[config.mk]
export PLATFORM = ihp-sg13g2
export DESIGN_NAME = serial_addsub
export DESIGN_NICKNAME = d
export VERILOG_FILES = /design/src/rtl/serial_addsub_pkg.sv /design/src/rtl/full_addsub_bit.sv /design/src/rtl/serial_addsub.sv
export SDC_FILE = /design/constraint.sdc
export NUM_CORES = 1
export LEC_CHECK = 0
export BUFFER_PORTS_ARGS = -buffer_cell sg13g2_buf_2
export CELL_PAD_IN_SITES_DETAIL_PLACEMENT = 0
export CELL_PAD_IN_SITES_GLOBAL_PLACEMENT = 2
export CORE_MARGIN = 25
export CORE_UTILIZATION = 33
export CTS_CLUSTER_SIZE = 8
export DETAILED_ROUTE_END_ITERATION = 10
export PLACE_DENSITY = 0.82
export SETUP_SLACK_MARGIN = 0.1
export SLEW_MARGIN = 20
export SYNTH_ARGS = -nofsm -noshare
export SYNTH_HDL_FRONTEND = slang
export SYNTH_HIERARCHICAL = 1
export SYNTH_SLANG_ARGS = --single-unit
[constraint.sdc]
create_clock -name clk_in -period 1.8 [get_ports clk_in]
set_input_delay 0.54 -clock clk_in [delete_from_list [all_inputs] [get_ports clk_in]]
set_output_delay 0.54 -clock clk_in [all_outputs]
set_load 0.01 [all_outputs]
[src/rtl/serial_addsub_pkg.sv]
`default_nettype none
// ============================================================================
// Module      : serial_addsub_pkg
// Description : Shared definitions for the bit-serial adder/subtractor:
//               FSM state encodings, operation mode constants and the
//               default operand width.
// Revision    : 1.0 - initial release
// ============================================================================
package serial_addsub_pkg;

    localparam int DEFAULT_WIDTH = 8;

    localparam logic MODE_ADD = 1'b0;
    localparam logic MODE_SUB = 1'b1;

    typedef enum logic [1:0] {
        IDLE = 2'd0,
        RUN  = 2'd1,
        DONE = 2'd2
    } state_t;

endpackage : serial_addsub_pkg
`default_nettype wire

[src/rtl/full_addsub_bit.sv]
`default_nettype none
// ============================================================================
// Module      : full_addsub_bit
// Description : 1-bit full adder / full subtractor cell.
//               Ports:
//                 a, b    - operand bits
//                 cb_in   - incoming carry (add) or borrow (subtract)
//                 mode    - MODE_ADD / MODE_SUB
//                 s       - sum / difference bit
//                 cb_out  - outgoing carry (add) or borrow (subtract)
// Revision    : 1.0 - initial release
// ============================================================================
module full_addsub_bit
    import serial_addsub_pkg::*;
(
    input  logic a,
    input  logic b,
    input  logic cb_in,
    input  logic mode,
    output logic s,
    output logic cb_out
);

    logic w_carry;
    logic w_borrow;

    // Sum and difference bits are the same three-way XOR; only the
    // carry/borrow generation differs between the two modes.
    assign s        = a ^ b ^ cb_in;
    assign w_carry  = (a & b) | ((a ^ b) & cb_in);
    assign w_borrow = (~a & b) | (~(a ^ b) & cb_in);
    assign cb_out   = (mode == MODE_SUB) ? w_borrow : w_carry;

endmodule : full_addsub_bit
`default_nettype wire

[src/rtl/serial_addsub.sv]
`default_nettype none
// ============================================================================
// Module      : serial_addsub
// Description : Bit-serial unsigned adder/subtractor. Operands are latched
//               on an accepted start, processed LSB first one bit per clock
//               through a single full_addsub_bit cell, and the result is
//               published with a one-cycle done pulse.
//               Ports:
//                 clk_in      - clock, rising edge
//                 rst_n_in    - synchronous active-low reset
//                 start_in    - start request (sampled only when idle)
//                 mode_in     - 0 = a+b, 1 = a-b
//                 a_in, b_in  - unsigned operands
//                 busy_out    - operation in progress
//                 done_out    - one-cycle pulse when result is updated
//                 result_out  - result, held until the next completion
//                 cb_out      - final carry (add) / borrow (subtract)
//                 ovf_out     - signed overflow (SERIAL_ADDSUB_OVF_EN only)
//               Build option: define SERIAL_ADDSUB_OVF_EN to add ovf_out.
// Revision    : 1.0 - initial release
// ============================================================================
module serial_addsub
    import serial_addsub_pkg::*;
#(
    parameter int WIDTH = DEFAULT_WIDTH
) (
    input  logic             clk_in,
    input  logic             rst_n_in,
    input  logic             start_in,
    input  logic             mode_in,
    input  logic [WIDTH-1:0] a_in,
    input  logic [WIDTH-1:0] b_in,
    output logic             busy_out,
    output logic             done_out,
    output logic [WIDTH-1:0] result_out,
    output logic             cb_out
`ifdef SERIAL_ADDSUB_OVF_EN
    ,
    output logic             ovf_out
`endif
);

    localparam int              c_CNT_W = (WIDTH > 2) ? $clog2(WIDTH) : 1;
    localparam logic [c_CNT_W-1:0] c_LAST = c_CNT_W'(WIDTH - 1);

    state_t             r_state;
    state_t             w_next_state;

    logic [WIDTH-1:0]   r_a;
    logic [WIDTH-1:0]   r_b;
    logic               r_mode;
    logic               r_cb;
    logic [c_CNT_W-1:0] r_cnt;
    logic [WIDTH-1:0]   r_sum;
    logic [WIDTH-1:0]   r_result;
    logic               r_cb_out;
    logic               r_done;

    logic               w_s;
    logic               w_cb;
    logic               w_last;

    assign w_last = (r_cnt == c_LAST);

    full_addsub_bit u_cell (
        .a      (r_a[0]),
        .b      (r_b[0]),
        .cb_in  (r_cb),
        .mode   (r_mode),
        .s      (w_s),
        .cb_out (w_cb)
    );

    // ------------------------------------------------------------------
    // FSM
    // ------------------------------------------------------------------
    always_ff @(posedge clk_in) begin
        if (!rst_n_in) begin
            r_state <= IDLE;
        end else begin
            r_state <= w_next_state;
        end
    end

    always_comb begin
        w_next_state = r_state;
        case (r_state)
            IDLE:    if (start_in) w_next_state = RUN;
            RUN:     if (w_last)   w_next_state = DONE;
            DONE:    w_next_state = IDLE;
            default: w_next_state = IDLE;
        endcase
    end

    // ------------------------------------------------------------------
    // Datapath
    // ------------------------------------------------------------------
`ifdef SERIAL_ADDSUB_OVF_EN
    logic r_ovf_calc;
    logic r_ovf;
`endif

    always_ff @(posedge clk_in) begin
        if (!rst_n_in) begin
            r_a      <= '0;
            r_b      <= '0;
            r_mode   <= MODE_ADD;
            r_cb     <= 1'b0;
            r_cnt    <= '0;
            r_sum    <= '0;
            r_result <= '0;
            r_cb_out <= 1'b0;
            r_done   <= 1'b0;
`ifdef SERIAL_ADDSUB_OVF_EN
            r_ovf_calc <= 1'b0;
            r_ovf      <= 1'b0;
`endif
        end else begin
            r_done <= 1'b0;
            case (r_state)
                IDLE: begin
                    if (start_in) begin
                        r_a    <= a_in;
                        r_b    <= b_in;
                        r_mode <= mode_in;
                        r_cb   <= 1'b0;
                        r_cnt  <= '0;
                    end
                end
                RUN: begin
                    // Operands shift toward bit 0; each new result bit
                    // enters at the MSB so the LSB lands at bit 0 after
                    // WIDTH shifts.
                    r_a   <= r_a >> 1;
                    r_b   <= r_b >> 1;
                    r_sum <= {w_s, r_sum[WIDTH-1:1]};
                    r_cb  <= w_cb;
                    r_cnt <= r_cnt + 1'b1;
`ifdef SERIAL_ADDSUB_OVF_EN
                    // Signed overflow is carry-in XOR carry-out of the
                    // MSB; for subtraction the borrows are inverted
                    // carries, so the same XOR applies.
                    if (w_last) begin
                        r_ovf_calc <= r_cb ^ w_cb;
                    end
`endif
                end
                DONE: begin
                    r_result <= r_sum;
                    r_cb_out <= r_cb;
                    r_done   <= 1'b1;
`ifdef SERIAL_ADDSUB_OVF_EN
                    r_ovf    <= r_ovf_calc;
`endif
                end
                default: begin
                    r_done <= 1'b0;
                end
            endcase
        end
    end

    assign busy_out   = (r_state != IDLE);
    assign done_out   = r_done;
    assign result_out = r_result;
    assign cb_out     = r_cb_out;
`ifdef SERIAL_ADDSUB_OVF_EN
    assign ovf_out    = r_ovf;
`endif

endmodule : serial_addsub
`default_nettype wire

==> results of run 1 <==
-- layer usage --
metal,track usage,vias to the layer above
Metal4,0,0
Metal1,-,850
Metal5,0,-
Metal3,0.05623,4
Metal2,0.1041,592
-- critical path: stages, from the launching register on --
cell and delay [ns]:
dfrbpq_1 0.26, nor2_1 0.20, inv_1 0.09, buf_2 0.10
-- flip-flops by register name (all words and copies together) (netlist names), 2 cells and up --
register    flops
r_a             8
r_b             8
r_cnt           3
r_state         2
r_sum           8
result_out      8
-- power groups by stage --
stage                     logic [W]  clock network [W]  registers (W)
after CTS                  0.000135           0.000434        0.00128
after global placement     0.000134                  0        0.00130
after global routing       0.000153           0.000471        0.00128
after detailed placement   0.000135                  0        0.00130
final                      0.000134           0.000410        0.00128
after floorplan            0.000100                  0        0.00129
-- cell usage after synthesis --
cell type | n | area, µm²
a21oi_1 | 15 | 136.1
a221oi_1 | 14 | 203.2
and2_1 | 10 | 90.72
buf_1 | 6 | 43.55
buf_16 | 1 | 45.36
buf_2 | 3 | 27.22
buf_4 | 2 | 29.03
buf_8 | 1 | 23.59
dfrbpq_1 | 41 | 2009
inv_1 | 19 | 103.4
inv_8 | 1 | 18.14
mux2_1 | 19 | 344.7
nand2_1 | 11 | 79.83
nand2b_1 | 15 | 136.1
nand3_1 | 3 | 27.22
nor2_1 | 4 | 29.03
nor2_2 | 1 | 10.89
nor2b_1 | 12 | 108.9
nor2b_2 | 1 | 12.70
nor3_1 | 3 | 27.22
o21ai_1 | 14 | 127.0
or2_1 | 2 | 18.14
tiehi | 1 | 7.258
xnor2_1 | 3 | 43.55
xor2_1 | 1 | 14.52
-- stage by stage --
stage                     cells  utilization  hold WS (ns)  setup WS, ns  power, W
final                       293       0.4084        0.3072        0.3922  0.001825
after global routing        293       0.4084        0.3279        0.2610  0.001906
after CTS                   293       0.4084        0.3123        0.3461  0.001849
after detailed placement    277       0.3928        0.2985        0.4592  0.001432
after global placement      277       0.3928        0.2948        0.4839  0.001431
after floorplan             243            -        0.2783        0.6958  0.001394
-- worst min path at each step --
stage,endpoint,cells past startpoint,slack [ns],startpoint
floorplan,r_a[7]$_SDFFE_PN0P_,2,0.28,r_a[7]$_SDFFE_PN0P_
global placement,r_a[7]$_SDFFE_PN0P_,2,0.29,r_a[7]$_SDFFE_PN0P_
detailed placement,r_a[7]$_SDFFE_PN0P_,2,0.30,r_a[7]$_SDFFE_PN0P_
CTS,r_a[7]$_SDFFE_PN0P_,2,0.31,r_a[7]$_SDFFE_PN0P_
global route,r_sum[4]$_SDFFE_PN0P_,2,0.33,r_sum[5]$_SDFFE_PN0P_
finish,r_b[3]$_SDFFE_PN0P_,2,0.31,r_b[3]$_SDFFE_PN0P_
-- logic make-up after synthesis --
group                  synth area share
AND/OR/NAND/NOR                  0.1455
AO/OA/AOI/OAI                    0.1255
flip-flops                       0.5405
buffers and inverters           0.07812
multiplexers                    0.09277
XOR/XNOR                        0.01563
other                          0.001953
-- cell type report --
type,count,area (µm²),area share
sequential,41,2009,0.4563
multi-input combinational,128,1410,0.3203
timing repair buffer,47,395.5,0.08986
tie,41,297.6,0.06760
clock buffer,9,130.6,0.02968
inverter,20,121.6,0.02762
clock inverter,7,38.10,0.008656
==> run_results.csv, run 1 <==
group,metric,value,unit
clock_tree,hold_buffers,0,
grt,track_usage,0.03869,
die,taps,0,
worst_setup_path,start_kind,"register",
power_and_ir_drop,clock_power_share,0.225,
sta,finalHoldViolCount,0,
worst_setup_path,cp-end-kind,"primary output",
worst_setup_path,path_max_fanout,8,
layout,fillers,690,
power_and_ir_drop,p_sw,0.0002953,W
power_and_ir_drop,peakVddDrop,2.703,mV
die,ios,31,
sta,fin_crit,1.408,ns
route,drt_wl_total,6302,µm
route,drc,0,
outcome,outcome,"finished clean",
route,metal4WireLength,11,µm
placed_design,dp_hpwl,4899,µm
synthesis,avgSynthCellArea,18.30,µm²
sta,finalSetupTns,0,ns
worst_setup_path,critPathKind,"register to primary output",
synthesis,ys_types,25,
flow_run,cap_violations,0,
worst_setup_path,crit_arrival,0.87,ns
sta,slew_headroom,0.9159,
power_and_ir_drop,cellPowerDensity,414.6,mW/mm²
layout,layout_common_cells,"dfrbpq_1 (41), tiehi (41), buf_2 (30), inv_1 (26), mux2_1 (19)",
grt,grt_pass1_wl,10140,µm
clock_tree,clock_sinks,41,
die,dieHeight,156.1,µm
synthesis,netlist_instances,203,
power_and_ir_drop,power.share.sequential,0.702,
clock_tree,clkLatencyLatePin,0.23,ns
die,dieWidth,156.1,µm
worst_setup_path,r2r_slack,0.53,ns
die,die_area,0.02437,mm²
layout,layout.nets,308,
clock_tree,cts_resized,0,
power_and_ir_drop,p_int,0.001529,W
sta,finalSetupViolations,0,
clock_tree,cts_setup_buffers,0,
worst_setup_path,crit_start,"r_state[1]$_SDFFE_PN0P_",
min_path,hp-class,"register to register",
route,num_vias,1446,
clock_tree,clk_pin_slew,0.05,ns
grt,grt_max_degree,9,
grt,first_global_vias,1587,
grt,grt-ovfl-total,0,
power_and_ir_drop,p_leak,411.7,nW
clock_tree,cts-buffers-inserted,9,
route,drt_pass1_iterations,4,
power_and_ir_drop,pwr-share-comb,0.073,
clock_tree,clockBufferDepth,2,
sta,rsz0062_at_grt,"false",
clock_tree,cts_max_level,3,
worst_setup_path,r2r-end,"cb_out$_SDFFE_PN0P_",
synthesis,synth-seq-cells,41,
placed_design,placed_cell_area,0.004233,mm²
worst_setup_path,ff2ff_path_depth,5,
clock_tree,cts_tree,"built",
worst_setup_path,crit_end,"busy_out",
sta,drv_slew,0,
worst_setup_path,worstPathRequired,1.26,ns
synthesis,ys_seq_area_frac,0.5405,
die,num_rows,27,
worst_setup_path,rr_startpoint,"r_state[1]$_SDFFE_PN0P_",
sta,post-route-period-util,0.7821,
layout,design_area,0.004402,mm²
sta,skew,0.002666,ns
layout,diodes,0,
route,vias_per_cell,4.935,
route,drt_iter0_markers,82,
power_and_ir_drop,p_sw_frac,0.1618,
synthesis,synth_area,0.003716,mm²
sta,tightest_slew,0.2109,ns
die,initial_core_util,0.3448,
synthesis,synth_warnings,4,
route,dr.max_layer_used,"Metal4",
route,ant_nets,0,
layout,areaGrowthSynthToFinish,18.46,%
layout,drive_above_1_share,0.1433,
route,routedWlPerCell,21.51,µm
placed_design,place.gp.congestion,0.4783,
clock_tree,cts-root-buf,"buf_4",
grt,antenna_found_initial,0,
placed_design,portBuffers,30,
die,core-area,0.01078,mm²
route,routed-wl-metal3,2610,µm
sta,drv_fanout,0,
route,wirelength_metal2,3680,µm
sta,timing.fmax,710.3,MHz
Note: power is estimated with default switching activity, not from simulation.
==> run 2, diff against run 1 <==
--- a/config.mk
+++ b/config.mk
@@ -12,7 +12,7 @@
 export CORE_UTILIZATION = 33
 export CTS_CLUSTER_SIZE = 8
 export DETAILED_ROUTE_END_ITERATION = 10
-export PLACE_DENSITY = 0.82
+export PLACE_DENSITY = 0.85
 export SETUP_SLACK_MARGIN = 0.1
 export SLEW_MARGIN = 20
 export SYNTH_ARGS = -nofsm -noshare
==> constraint.sdc (replaced) <==
create_clock -name clk_in -period 1.27 [get_ports clk_in]
set_input_delay 0.381 -clock clk_in [delete_from_list [all_inputs] [get_ports clk_in]]
set_output_delay 0.381 -clock clk_in [all_outputs]
set_load 0.01 [all_outputs]
==> run_results.csv, run 2 (synthesis gave the netlist of run 1 again) <==
group,metric,value,unit
power_and_ir_drop,p_leak,410.4,nW
grt,grt_pass1_wl,9799,µm
sta,rsz0062_at_grt,"false",
die,num_rows,27,
grt,grt-ovfl-total,0,
sta,finalSetupTns,0,ns
flow_run,cap_violations,0,
die,ios,31,
sta,post-route-period-util,0.8305,
placed_design,portBuffers,30,
route,routed-wl-metal3,2894,µm
die,dieWidth,156.1,µm
route,drt_pass1_iterations,4,
sta,finalSetupViolations,0,
sta,timing.fmax,948.1,MHz
worst_setup_path,worstPathRequired,0.89,ns
placed_design,dp.cells,279,
min_path,hp-class,"register to register",
sta,skew,0.003230,ns
grt,first_global_vias,1680,
clock_tree,cts_max_level,3,
route,wirelength_metal2,3286,µm
worst_setup_path,crit_arrival,0.67,ns
layout,layout.nets,311,
outcome,outcome,"finished clean",
sta,slew_headroom,0.9257,
clock_tree,cts_tree,"built",
grt,track_usage,0.03667,
placed_design,dp_hpwl,4761,µm
route,vias_per_cell,5.196,
layout,areaGrowthSynthToFinish,19.34,%
layout,layout_common_cells,"tiehi (41), dfrbpq_1 (40), buf_2 (33), inv_1 (26), mux2_1 (19)",
layout,instances_no_fill,296,
sta,drv_fanout,0,
worst_setup_path,critPathKind,"register to primary output",
clock_tree,clock_sinks,41,
sta,fin_crit,1.055,ns
power_and_ir_drop,peakVddDrop,4.467,mV
grt,grt_max_degree,9,
worst_setup_path,worst_path_largest_cell_delay,0.22,ns
clock_tree,clk_pin_slew,0.04,ns
clock_tree,clkLatencyLatePin,0.23,ns
die,die_area,0.02437,mm²
worst_setup_path,path_max_fanout,7,
grt,antenna_found_initial,0,
layout,drive_above_1_share,0.1588,
clock_tree,cts-buffers-inserted,9,
sta,drv_slew,0,
route,num_vias,1538,
clock_tree,cts-root-buf,"buf_4",
route,routedWlPerCell,20.97,µm
die,core-area,0.01078,mm²
sta,tightest_slew,0.1863,ns
route,ant_nets,0,
layout,final_common_cell,"tiehi",
route,drt_wl_total,6206,µm
placed_design,place.gp.congestion,0.4730,
sta,setup_slack,0.2153,ns
worst_setup_path,cp_top_family,"flip-flops",
layout,diodes,0,
clock_tree,clockBufferDepth,2,
route,metal4WireLength,24,µm
worst_setup_path,cp_slowest_cell,"dfrbpq_2",
power_and_ir_drop,cellPowerDensity,585.1,mW/mm²
power_and_ir_drop,power,0.002595,W
route,drc,0,
placed_design,preCtsSetupSlack,0.1476,ns
die,initial_core_util,0.3448,
die,taps,0,
clock_tree,hold_buffers,0,
worst_setup_path,start_kind,"register",
route,drt_iter0_markers,93,
die,dieHeight,156.1,µm
sta,finalHoldViolCount,0,
worst_setup_path,cp_num_buf_inv,2,
worst_setup_path,crit_chain,"nor2_2 -> inv_1 -> buf_2",
worst_setup_path,cp-end-kind,"primary output",
run 2: cell types whose count changed in the layout (fill, tap and decap cells not counted):
cell      previous run  this run
nor2_2               1         2
dfrbpq_2             0         1
dfrbpq_1            41        40
buf_2               30        33
nor2_1               4         3
run 2: worst paths after layout:
kind | slack (ns) | depth (start not counted) | to | from
max reg2reg | 0.24 | 5 | r_a[1]$_SDFFE_PN0P_ | r_state[1]$_SDFFE_PN0P_
min reg2reg | 0.31 | 2 | r_sum[5]$_SDFFE_PN0P_ | r_sum[6]$_SDFFE_PN0P_
min | 0.31 | 2 | r_sum[5]$_SDFFE_PN0P_ | r_sum[6]$_SDFFE_PN0P_
max | 0.22 | 3 | busy_out | r_state[0]$_SDFFE_PN0P_
run 2: repair_timing:
| item | CTS | global route |
|---|---|---|
| endpoints found under the setup margin | 1 | 1 |
| pin swaps | 1 | 0 |
| resized for setup | 1 | 1 |
| setup buffers | 1 | 0 |
run 2: stage by stage:
stage	instance area [µm²]	utilization	hold WS [ns]
floorplan	4006	-	0.2783
global placement	4253	0.3946	0.2936
detailed placement	4253	0.3946	0.2970
CTS	4433	0.4113	0.3113
global route	4434	0.4114	0.3171
finish	4434	0.4114	0.3056
run 2: per-layer routing:
| layer | global-route usage | vias to the layer above | part of all wire |
|---|---|---|---|
| Metal1 | - | 857 | - |
| Metal2 | 0.08824 | 672 | 0.53 |
| Metal3 | 0.06132 | 9 | 0.47 |
| Metal4 | 0 | 0 | 0.0039 |
| Metal5 | 0 | - | 0 |
run 2: layout make-up:
class                      instances  area, µm²
clock buffer                       9      130.6
tie                               41      297.6
clock inverter                     7      38.10
inverter                          20      121.6
timing repair buffer              50      422.8
multi-input combinational        128       1413
sequential                        41       2010
fill                             695       6343
run 2: power breakdown:
| group | internal (W) | switching [W] | total (W) |
|---|---|---|---|
| logic | 0.0000923 | 0.000101 | 0.000193 |
| registers | 0.00180 | 0.0000165 | 0.00182 |
| clock network | 0.000277 | 0.000307 | 0.000584 |
run 2: tightest hold or removal path: stages (launching register included):
cell and delay [ns]:
dfrbpq_1 0.19, nand2_1 0.04, a21oi_1 0.05
